## config.mk

```make
export PLATFORM = ihp-sg13g2
export DESIGN_NAME = mux4way_arbiter
export DESIGN_NICKNAME = d
export VERILOG_FILES = /design/src/rtl/mux4way_arbiter_pkg.sv /design/src/rtl/mux4way_arbiter_rr_pick4.sv /design/src/rtl/mux4way_arbiter.sv
export SDC_FILE = /design/constraint.sdc
export NUM_CORES = 1
export LEC_CHECK = 0
export BUFFER_PORTS_ARGS = -buffer_cell sg13g2_buf_2
export CAP_MARGIN = 20
export CORE_MARGIN = 25
export CORE_UTILIZATION = 30
export DETAILED_ROUTE_END_ITERATION = 16
export PLACE_DENSITY = 0.69
export SYNTH_ARGS = -nofsm -noshare
export SYNTH_HDL_FRONTEND = slang
export SYNTH_SLANG_ARGS = --single-unit
```

## constraint.sdc

```tcl
create_clock -name clk -period 1.89 [get_ports clk]
set_clock_uncertainty 0.1 [all_clocks]
set_input_delay 0.189 -clock clk [delete_from_list [all_inputs] [get_ports clk]]
set_output_delay 0.189 -clock clk [all_outputs]
set_load 0.005 [all_outputs]
```

## src/rtl/mux4way_arbiter_pkg.sv

```systemverilog
// Shared Hack memory-port definitions: default widths, output-slot state and requester ids.
package hack_pkg;
    localparam int HACK_DATA_W = 16;
    localparam int HACK_ADDR_W = 15;
    localparam int NUM_REQ     = 4;

    typedef enum logic {EMPTY = 1'b0, FULL = 1'b1} slot_state_t;
    typedef logic [1:0] src_id_t;

    function automatic logic [NUM_REQ-1:0] src_onehot(input src_id_t id);
        return 4'b0001 << id;
    endfunction
endpackage

```

## src/rtl/mux4way_arbiter_rr_pick4.sv

```systemverilog
// Round-robin pick of one of four requests, scanning upward from ptr+1 modulo 4.
module rr_pick4
    import hack_pkg::*;
(
    input  logic [3:0] req,
    input  src_id_t    ptr,
    output logic [3:0] grant,
    output src_id_t    idx
);
    src_id_t cand;
    logic    found;

    always_comb begin
        grant = 4'b0000;
        idx   = ptr;
        cand  = ptr;
        found = 1'b0;
        // k = 4 wraps back to ptr itself, so the last winner is checked last.
        for (int k = 1; k <= 4; k++) begin
            cand = ptr + src_id_t'(k);
            if (!found && req[cand]) begin
                found = 1'b1;
                idx   = cand;
            end
        end
        if (found)
            grant = src_onehot(idx);
    end
endmodule

```

## src/rtl/mux4way_arbiter.sv

```systemverilog
// Four-master round-robin arbiter feeding one registered output slot on the shared memory port.
module mux4way_arbiter
    import hack_pkg::*;
#(
    parameter int DATA_W = HACK_DATA_W,
    parameter int ADDR_W = HACK_ADDR_W
) (
    input  logic                clk,
    input  logic                rst_n,
    input  logic [3:0]          req_valid,
    output logic [3:0]          req_ready,
    input  logic [3:0]          req_we,
    input  logic [3:0]          req_lock,
    input  logic [4*ADDR_W-1:0] req_addr,
    input  logic [4*DATA_W-1:0] req_wdata,
    output logic                out_valid,
    input  logic                out_ready,
    output logic [ADDR_W-1:0]   out_addr,
    output logic [DATA_W-1:0]   out_wdata,
    output logic                out_we,
    output src_id_t             out_src
);
    slot_state_t state_q, state_d;
    src_id_t     ptr_q, win_idx;
    logic        locked_q;
    logic [3:0]  eligible, grant;
    logic        slot_free, accept;

    // While locked, ptr_q is the lock owner: it was the last requester accepted.
    assign eligible = locked_q ? (req_valid & src_onehot(ptr_q)) : req_valid;

    rr_pick4 u_pick (
        .req   (eligible),
        .ptr   (ptr_q),
        .grant (grant),
        .idx   (win_idx)
    );

    // A draining slot can take a new entry in the same cycle.
    assign slot_free = (state_q == EMPTY) || out_ready;
    assign req_ready = (rst_n && slot_free) ? grant : 4'b0000;
    assign accept    = |req_ready;
    assign out_valid = (state_q == FULL);

    always_ff @(posedge clk or negedge rst_n) begin
        if (!rst_n) state_q <= EMPTY;
        else        state_q <= state_d;
    end

    always_comb begin
        state_d = state_q;
        case (state_q)
            EMPTY:   if (accept) state_d = FULL;
            FULL:    if (out_ready && !accept) state_d = EMPTY;
            default: state_d = EMPTY;
        endcase
    end

    always_ff @(posedge clk or negedge rst_n) begin
        if (!rst_n) begin
            out_addr  <= '0;
            out_wdata <= '0;
            out_we    <= 1'b0;
            out_src   <= '0;
        end else if (accept) begin
            out_addr  <= req_addr[int'(win_idx)*ADDR_W +: ADDR_W];
            out_wdata <= req_wdata[int'(win_idx)*DATA_W +: DATA_W];
            out_we    <= req_we[win_idx];
            out_src   <= win_idx;
        end
    end

    always_ff @(posedge clk or negedge rst_n) begin
        if (!rst_n) begin
            ptr_q    <= 2'd3;
            locked_q <= 1'b0;
        end else if (accept) begin
            ptr_q    <= win_idx;
            locked_q <= req_lock[win_idx];
        end else if (locked_q && !req_valid[ptr_q] && !req_lock[ptr_q]) begin
            // Owner released the lock while idle.
            locked_q <= 1'b0;
        end
    end
endmodule

```

==> Word-level counts from Yosys, hierarchy flattened <==
Index checks and enable logic that the tools add are counted.
{ "totals": {"elab_cells": 70, "ff_bits": 38, "output_inout_bits": 39, "inputBits": 139} }
{ "classes": {"n_mux": 32, "n_bitwise": 2, "add_sub_neg": 3, "n_lt_le_gt_ge": 5, "multipliers": 1, "n_reduce_logical": 16, "n_shift": 4} }
{ "ops": {"columns": ["op", "count"], "rows": [
  ["64-bit by 7-bit indexed part select with 16-bit output", 1],
  ["60-bit by 7-bit indexed part select with 15-bit output", 1],
  ["1-bit binary-select mux with 2-bit select", 8],
  ["1-bit two-way mux", 16],
  ["2-bit by 3-bit < comparator with 1-bit output (second input constant)", 5],
  ["4-bit two-way mux", 3],
  ["2-bit two-way mux", 4],
  ["1-bit by 2-bit left shift with 4-bit output (first input constant)", 2],
  ["1-bit logical AND", 7],
  ["1-bit zero test", 6],
  ["2-bit by 4-bit multiplier with 6-bit output (second input constant)", 1],
  ["2-bit adder (second input constant)", 2],
  ["4-bit bitwise AND", 1],
  ["4-bit OR reduction", 1],
  ["2-bit by 1-bit adder with 2-bit output (second input constant)", 1],
  ["1-bit case mux with 2 select lines", 1],
  ["2-bit nonzero test", 1],
  ["1-bit logical OR", 1],
  ["1-bit NOT", 1]
]} }

==> Logic depth before layout (Yosys ltp) <==
Gate-level depths: netlist of run 1.
{ "logic_depth": {"word_depth": 23, "mapped_depth": 10, "ltp_nobuf": 6} }

==> By module <==
A second synthesis of run 1 with hierarchy kept.
{ "unflattened": {"cells_unflattened": 190, "area_unflattened_um2": 4730.1} }
{ "by_module_without_submodules": {"columns": ["module", "area_each_um2", "cells_each", "n_inst", "seq_area_each_um2"], "rows": [
  ["mux4way_arbiter", 4376.3, 154, 1, 1861.6],
  ["rr_pick4", 353.7, 36, 1, 0.0]
]} }

==> Worst setup path after synthesis of run 1 <==
OpenSTA, ideal clock, no wires.
{ "synth_path": {"kind": "reg2reg", "start": "reg ptr_q[0]", "end": "reg out_addr[12]", "synth_period_minus_slack_ns": 1.521, "path_buffers": 3, "path_slack_ns": 0.369, "arrival_time_ns": 1.299, "path_stages_with_launch": 10, "required_time_ns": 1.668, "setup_time_ns": 0.122, "path_cell_list": "dfrbpq_1 -> buf_8 -> nor2b_2 -> a22oi_1 -> and4_1 -> a221oi_1 -> buf_4 -> buf_16 -> mux4_1 -> mux2_1"} }
{ "synth_between": {"elab_chain_cells": 19, "word_cells_on_any_way": 34, "cone_classes": "add/sub (3); mul (1); shift (3); mux (19); bitwise (1); reduce/logical (7)"} }
{ "synth_rtl": {"columns": ["element", "line_no", "source"], "rows": [
  ["start: declaration", "mux4way_arbiter.sv:24", "src_id_t ptr_q, win_idx;"],
  ["start signal: assignment", "mux4way_arbiter.sv:78", "ptr_q <= win_idx;"],
  ["branches (longest 19 deep; another with 1-bit by 2-bit left shift with 4-bit output)", null, null],
  ["end signal: assignment", "mux4way_arbiter.sv:66", "out_addr <= req_addr[int'(win_idx)*ADDR_W +: ADDR_W];"],
  ["end: declaration", "mux4way_arbiter.sv:18", "output logic [ADDR_W-1:0] out_addr,"]
]} }
Several ways; the timed one is not identified. The select of a mux whose other input is x is not followed.
A chain may end at the register's enable or synchronous reset.

==> Worst setup path in the final report of run 1 <==
{ "layout_path": {"start": "reg ptr_q[1]", "end": "reg out_addr[13]"} }
Same word-level chain as after synthesis.

==> flow_summary.ini, run 1 <==
[critical_path]
critPathSlowestCell = dfrbpq_2
crit_path_end_kind = register
required_ns = 1.90
critPathLaunchType = register
cpPeakStageDelay_ns = 0.23
arrival_ns = 1.80
path_class = reg -> reg
critical_path_buf_inv_count = 4
crit_family = buffers and inverters
path_cells = buf_8, mux2_1, nand2_1, and4_1, a221oi_1, buf_4, buf_4, buf_2, mux4_1, mux2_1
crit_fanout = 8

[synthesis]
ys_warn_count = 1
yosysUniqueCellTypes = 27
syn_area_per_cell_um2 = 24.3
synth.area.top_cells = dfrbpq_1 (39%), mux4_1 (27%), mux2_1 (14%)
synth_compound_area_frac = 0.0424
synth_nets = 336
yosysTopAreaCell = dfrbpq_1
synth_xor_area_frac = 0
seq_area_frac_synth = 0.389
syn_inst = 197
yosys-mux-area-fraction = 0.411
synth_top_area_frac = 0.389
synth_area_mm2 = 0.00479
synth-simple-area-share = 0.0838
synth_comb_area_leader = multiplexers
synth_seq_cells = 38

[clock_tree]
clk_latency_ns = 0.23
root_buffer = buf_4
clk_path_buf_depth = 2
cts_made_buffers = 9
hold_buffers = 0
tritoncts = done
clk_transition_reported_paths_ns = 0.05
cts.sinks = 38
h-tree-depth = 3

[timing]
period_needed_ns = 1.79
drv_fanout = 0
rsz0062_at_grt = false
finalSetupViolations = 0
fmax_ghz = 0.560
slew_headroom = 0.906
slew_viol_final = 0
finalHoldViolCount = 0
setup_tns_ns = 0
hold_slack_ns = 0.0975
worstMarginPinSlew_ns = 0.236
layout_worst_path_cycle_share = 0.945

[route]
routedWlPerCell_um = 36.5
detail_route.first_pass.iterations = 4
viasPerCell = 5.78
ant_nets = 0
drtIter0Drc = 105
wl_um = 14700
drc_errors = 0
vias = 2329

[layout]
areaGrowthSynthToFinish_pct = 38.9
multi_input_area_mm2 = 0.00258
nFillCells = 952
drive_above_1_share = 0.519
post-route-util = 0.424
fin_nets = 542
diodes = 0
regArea_mm2 = 0.00187

[pwr]
leakage_nw = 612
ir_drop_mv = 12.2
p_per_area_mw_per_mm2 = 859

[grt]
grt_max_degree = 9
grt_pass1_vias = 2577
grt_overflow = 0
grt_use_total = 0.0623
grt_pass1_wl_um = 20800
antenna_found_initial = 0

[die]
die_h_um = 176
tapCellCount = 0
dieArea_mm2 = 0.0311
core-area_mm2 = 0.0157
io_pins = 178
die-width_um = 176
rows = 33
initial_utilization = 0.305

[run_status]
outcome = finished clean

[place]
place_hpwl_um = 12800
place_congestion = 0.627
portBuffers = 177

[flow_run]
cap_violations = 0

[min_path]
hp-class = in -> reg
timing repair:
action | CTS | global route
setup endpoints to repair | 3 | 22
setup buffers | 1 | 2
resized for setup | 0 | 8
pin swaps | 0 | 3
routing by layer:
metal   track usage  vias up  routed length [µm]
Metal5            0        -                   0
Metal4            0        0                  50
Metal3        0.107       14                7040
Metal2        0.146     1071                7620
Metal1            -     1244                   -
Yosys cell counts:
cell / number
a21o_1: 1
a221oi_1: 4
buf_2: 5
inv_1: 6
a21oi_1: 6
mux4_1: 34
buf_8: 6
nand2_1: 12
nand2b_1: 3
and2_1: 3
nor2_2: 1
nor2b_2: 1
a22oi_1: 3
mux2_1: 37
and3_1: 2
buf_16: 2
dfrbpq_1: 38
nor2_1: 8
nor3_1: 4
inv_2: 1
nand4_1: 1
buf_4: 2
and4_1: 1
nor2b_1: 7
o21ai_1: 5
buf_1: 1
nand3_1: 3
tightest hold or removal path: cells and delay by family:
kind / cells / cell delay, ns
buffers and inverters: 1 / 0.05
AND/OR/NAND/NOR: 2 / 0.15
metrics by stage:
step / std cells / area (µm²) / setup WS, ns / power (mW)
finish: 403 / 6650 / 0.104 / 5.71
global route: 403 / 6650 / 0.00107 / 6.03
CTS: 401 / 6610 / 0.00278 / 5.72
detailed placement: 389 / 6450 / 0.108 / 5.31
global placement: 389 / 6450 / 0.144 / 5.26
floorplan: 197 / 4790 / 0.369 / 4.57
state kept, by name (all words and copies together), names as in the netlist:
| register | flops |
|---|---|
| out_wdata | 16 |
| out_we | 1 |
| ptr_q | 2 |
| out_src | 2 |
| out_valid | 1 |
| locked_q | 1 |
| out_addr | 15 |
cell type report:
type,instances,area share
clock buffer,9,0.0197
multi-input combinational,136,0.388
clock inverter,2,0.00164
sequential,38,0.281
inverter,7,0.00600
timing repair buffer,211,0.304
power breakdown:
part / switching (mW) / total [mW] / internal [mW]
combinational: 1.22 / 3.51 / 2.29
sequential: 0.151 / 1.83 / 1.68
clock: 0.193 / 0.371 / 0.178
total: 1.56 / 5.71 / 4.15
path summary, 6_finish.rpt:
check                                    startpoint                        to  slack, ns  depth (start not counted)
min reg2reg                out_wdata[0]$_DFFE_PN0P_  out_wdata[0]$_DFFE_PN0P_       0.22                          1
max in group asynchronous                     rst_n  out_wdata[2]$_DFFE_PN0P_       0.88                          4
min                                       out_ready       out_valid$_DFF_PN0_        0.1                          3
max                            ptr_q[1]$_DFFE_PN1P_  out_addr[13]$_DFFE_PN0P_       0.10                         10
max reg2reg                    ptr_q[1]$_DFFE_PN1P_  out_addr[13]$_DFFE_PN0P_       0.10                         10
min in group asynchronous                     rst_n   out_addr[5]$_DFFE_PN0P_       0.11                          1
kinds of logic (layout without fill, tap and decap cells):
| family | Yosys count | count (layout) |
|---|---|---|
| DFF | 38 | 38 |
| buffers and inverters | 23 | 229 |
| AOI/OAI and AO/OA | 19 | 19 |
| muxes | 71 | 71 |
| and+or+nand+nor | 46 | 46 |
cells in the final DEF, fill, tap and decap left out, types with 2 or more instances in the layout:
master	count
a21oi_1	6
nand3_1	3
dfrbpq_2	2
buf_2	182
nand2b_1	3
and2_2	2
mux4_1	34
nor2b_1	6
mux2_1	37
buf_4	14
buf_1	19
nor3_1	4
nor2_1	8
and3_1	2
a221oi_1	4
nand2_1	12
nor2b_2	2
o21ai_1	5
inv_1	8
buf_16	2
a22oi_1	3
buf_8	3
dfrbpq_1	36
Power figures use the tool's default switching activity.
==> run 2, diff against run 1 <==
Settings changed: RECOVER_POWER set to 25.
==> flow_summary.ini, run 2 (synthesis results as in run 1) <==
[route]
detail_route.first_pass.iterations = 4
drtIter0Drc = 129
drc_errors = 0
ant_nets = 0
vias = 2334
route.metal3.wl_um = 7060
viasPerCell = 5.79
wl_um = 14700
drt-metal2-wl_um = 7520
routedWlPerCell_um = 36.5
wl_metal4_um = 136

[critical_path]
arrival_ns = 1.80
path_class = reg -> reg
path_cells = buf_8, mux2_1, nand2_1, and4_1, a221oi_1, buf_4, buf_4, buf_2, mux4_1, mux2_1
critPathSlowestCell = dfrbpq_2
required_ns = 1.90
crit_fanout = 8
cpPeakStageDelay_ns = 0.23
critPathLaunchType = register
crit_path_end_kind = register
critical_path_buf_inv_count = 4
crit_family = buffers and inverters

[clock_tree]
root_buffer = buf_4
clk_latency_ns = 0.23
clk_path_buf_depth = 2
h-tree-depth = 3
cts_made_buffers = 9
clk_transition_reported_paths_ns = 0.05
cts.sinks = 38
tritoncts = done

[die]
die_h_um = 176
initial_utilization = 0.305
io_pins = 178
dieArea_mm2 = 0.0311
rows = 33
core-area_mm2 = 0.0157
die-width_um = 176
tapCellCount = 0

[timing]
setup_tns_ns = 0
layout_worst_path_cycle_share = 0.946
setup_ws_ns = 0.103
fmax_ghz = 0.560
rsz0062_at_grt = false
finalHoldViolCount = 0
drv_fanout = 0
slew_headroom = 0.907
slew_viol_final = 0
worstMarginPinSlew_ns = 0.232
period_needed_ns = 1.79
finalSetupViolations = 0

[layout]
drive_above_1_share = 0.501
multi_input_area_mm2 = 0.00258
layout_commonest_cell = buf_2
top_register = out_wdata
diodes = 0
fin_nets = 542
final_cell_mix = buf_2 (175), mux2_1 (37), dfrbpq_1 (36)
largestRegisters = out_wdata: 16 flops, out_addr: 15 flops
nFillCells = 956
largest_reg_flops = 16
areaGrowthSynthToFinish_pct = 38.6
regArea_mm2 = 0.00187

[place]
place_congestion = 0.627
pre_cts_slack_ns = 0.108
portBuffers = 177
place_hpwl_um = 12800

[pwr]
p_per_area_mw_per_mm2 = 858
ir_drop_mv = 12.2
leakage_nw = 612

[grt]
grt_max_degree = 9
grt_pass1_wl_um = 20800
grt_pass1_vias = 2577
antenna_found_initial = 0
grt_use_total = 0.0623
grt_overflow = 0

[flow_run]
cap_violations = 0

[min_path]
hp-class = in -> reg

[run_status]
outcome = finished clean
run 2: changes by cell type in the layout (fill, tap and decap cells not counted):
cell,change
buf_1,+7
buf_2,-7
run 2: layer usage:
| metal | vias up | part of all wire | GRT usage |
|---|---|---|---|
| Metal1 | 1244 | - | - |
| Metal2 | 1068 | 0.51 | 0.146 |
| Metal3 | 22 | 0.48 | 0.107 |
| Metal4 | 0 | 0.0092 | 0 |
| Metal5 | - | 0 | 0 |
run 2: repair_timing:
| item | 4_1_cts | 5_1_grt |
|---|---|---|
| setup endpoints to repair | 3 | 22 |
| setup buffers | 1 | 2 |
| pin swaps | 0 | 3 |
| hold buffers | 0 | 0 |
| resized for setup | 0 | 8 |
run 2: stage by stage:
step	hold slack [ns]	util	std cells	power (mW)	area, µm²
after floorplan	0.185	-	197	4.57	4790
after global placement	0.197	0.411	389	5.26	6450
after detailed placement	0.200	0.411	389	5.31	6450
after CTS	0.0724	0.421	401	5.72	6610
after global routing	0.0776	0.423	403	6.01	6640
final	0.0860	0.423	403	5.69	6640
run 2: path summary, 6_finish.rpt:
path | slack, ns | start | cells past startpoint | to
setup / recovery | 0.10 | ptr_q[1]$_DFFE_PN1P_ | 10 | out_addr[13]$_DFFE_PN0P_
hold / removal | 0.09 | out_ready | 3 | out_valid$_DFF_PN0_
setup reg to reg | 0.10 | ptr_q[1]$_DFFE_PN1P_ | 10 | out_addr[13]$_DFFE_PN0P_
hold reg to reg | 0.22 | out_wdata[0]$_DFFE_PN0P_ | 1 | out_wdata[0]$_DFFE_PN0P_
max in group asynchronous | 0.79 | rst_n | 4 | out_wdata[2]$_DFFE_PN0P_
min in group asynchronous | 0.20 | rst_n | 1 | out_addr[5]$_DFFE_PN0P_
run 2: worst min-delay path: cells and delay by family:
family	cells	cell delay [ns]
buffers and inverters	1	0.05
and+or+nand+nor	2	0.15
run 2: final cells by class:
type,instances,share of cell area
Clock buffer,9,0.0197
Clock inverter,2,0.00164
Inverter,7,0.00602
Multi-Input combinational cell,136,0.389
Sequential cell,38,0.281
Timing Repair Buffer,211,0.303
run 2: where the power goes:
group	switching (mW)	internal, mW
clock	0.193	0.178
sequential	0.149	1.68
combinational	1.21	2.28
total	1.55	4.14
==> run 3, diff against run 2 <==
Settings changed: CTS_BUF_LIST set to sg13g2_buf_8.
==> flow_summary.ini, run 3 (synthesis results as in run 1) <==
[critical_path]
crit_path_end_kind = register
path_common_cell = buf_2
critPathSlowestCell = dfrbpq_2
crit_family = buffers and inverters
rr_worst_depth = 10
critical_path_buf_inv_count = 4
startpoint = ptr_q[1]$_DFFE_PN1P_
cpPeakStageDelay_ns = 0.22
r2r_end = out_addr[13]$_DFFE_PN0P_
path_cells = buf_2, mux2_1, nand2_1, and4_1, a221oi_1, buf_4, buf_2, buf_2, mux4_1, mux2_1
crit_fanout = 8
critPathLaunchType = register
rr_startpoint = ptr_q[1]$_DFFE_PN1P_
rrSetupSlack_ns = 0.12
path_class = reg -> reg
required_ns = 1.84
arrival_ns = 1.72

[place]
place_hpwl_um = 12800
portBuffers = 177
place_congestion = 0.627

[clock_tree]
h-tree-depth = 3
cts.sinks = 38
tritoncts = done
clk_latency_ns = 0.17
clk_transition_reported_paths_ns = 0.03
root_buffer = buf_8
clk_path_buf_depth = 2
cts_made_buffers = 9
hold_buffers = 0

[die]
initial_utilization = 0.305
core-area_mm2 = 0.0157
rows = 33
dieArea_mm2 = 0.0311
die-width_um = 176
tapCellCount = 0
io_pins = 178
die_h_um = 176

[timing]
worstMarginPinSlew_ns = 0.263
finalHoldViolCount = 0
slew_headroom = 0.895
rsz0062_at_grt = false
fmax_ghz = 0.566
hold_slack_ns = 0.157
slew_viol_final = 0
layout_worst_path_cycle_share = 0.935
drv_fanout = 0
finalSetupViolations = 0
period_needed_ns = 1.77
setup_tns_ns = 0

[run_status]
outcome = finished clean

[pwr]
p_per_area_mw_per_mm2 = 880
leakage_nw = 610
ir_drop_mv = 7.84

[route]
vias = 2340
drc_errors = 0
ant_nets = 0
wl_um = 14700
viasPerCell = 5.76
routedWlPerCell_um = 36.2
detail_route.first_pass.iterations = 4
drtIter0Drc = 112

[layout]
drive_above_1_share = 0.480
final_cell_mix = buf_2 (172), mux2_1 (37), dfrbpq_1 (37)
top_register = out_wdata
areaGrowthSynthToFinish_pct = 40.4
largest_reg_flops = 16
largestRegisters = out_wdata: 16 flops, out_addr: 15 flops
fin_nets = 545
layout_commonest_cell = buf_2
diodes = 0

[min_path]
hold_start = out_ready
min_path_cells = 3
hp-class = in -> reg
whs_endpoint = out_valid$_DFF_PN0_

[grt]
grt_pass1_vias = 2574
antenna_found_initial = 0
grt_overflow = 0
grt_max_degree = 9
grt_use_total = 0.0622
grt_pass1_wl_um = 20800

[flow_run]
cap_violations = 0
[run 3: cell count changes in the layout (fill, tap and decap cells not counted)]
cell	delta
and2_1	+2
and2_2	-2
buf_1	+7
buf_2	-3
buf_4	-10
buf_8	+9
dfrbpq_1	+1
dfrbpq_2	-1
[run 3: timing repair]
item | 4_1_cts | 5_1_grt
setup endpoints to repair | 0 | 14
setup buffers | 0 | 6
resized for setup | 0 | 2
hold endpoints to repair | 0 | 0
[run 3: through the flow]
step	area, µm²	worst slack, ns	instances	power, mW	utilization
6_report	6720	0.123	406	5.91	0.428
5_1_grt	6720	0.00765	406	6.25	0.428
3_5_place_dp	6450	0.108	389	5.31	0.411
4_1_cts	6670	0.000205	400	5.90	0.425
3_3_place_gp	6450	0.144	389	5.26	0.411
2_1_floorplan	4790	0.369	197	4.57	-
[run 3: where the power goes]
group | internal (mW) | total, mW | switching, mW
Sequential | 1.68 | 1.83 | 0.146
Combinational | 2.30 | 3.51 | 1.21
Clock | 0.352 | 0.573 | 0.220
Total | 4.33 | 5.91 | 1.58
[run 3: cell type report]
cell class                 count  area (µm²)
fill                         952        8970
multi-input combinational    136        2570
clock buffer                   9         212
clock inverter                 2        10.9
inverter                       7        39.9
sequential                    38        1860
timing repair buffer         214        2020
[run 3: worst max path at each step]
| stage | endpoint | slack (ns) | cells after the start |
|---|---|---|---|
| 6_report | out_addr[13]$_DFFE_PN0P_ | 0.12 | 10 |
| 4_1_cts | req_ready[2] | 0.0002 | 9 |
| 3_5_place_dp | out_addr[13]$_DFFE_PN0P_ | 0.11 | 9 |
| 5_1_grt | out_addr[9]$_DFFE_PN0P_ | 0.008 | 10 |
| 3_3_place_gp | out_addr[11]$_DFFE_PN0P_ | 0.14 | 9 |
| 2_1_floorplan | out_addr[12]$_DFFE_PN0P_ | 0.37 | 9 |
[run 3: layer usage]
layer | wire (µm) | up-vias | track usage
Metal1 | - | 1249 | -
Metal3 | 7070 | 16 | 0.107
Metal4 | 60 | 0 | 0
Metal2 | 7580 | 1075 | 0.145
Metal5 | 0 | - | 0
[run 3: worst register-to-register path: cells and delay by family (launching register included)]
family | cells | stage delay (ns)
AND/OR/NAND/NOR | 2 | 0.17
buffers and inverters | 4 | 0.55
flip-flops | 1 | 0.22
AO/OA/AOI/OAI | 1 | 0.19
multiplexers | 3 | 0.44
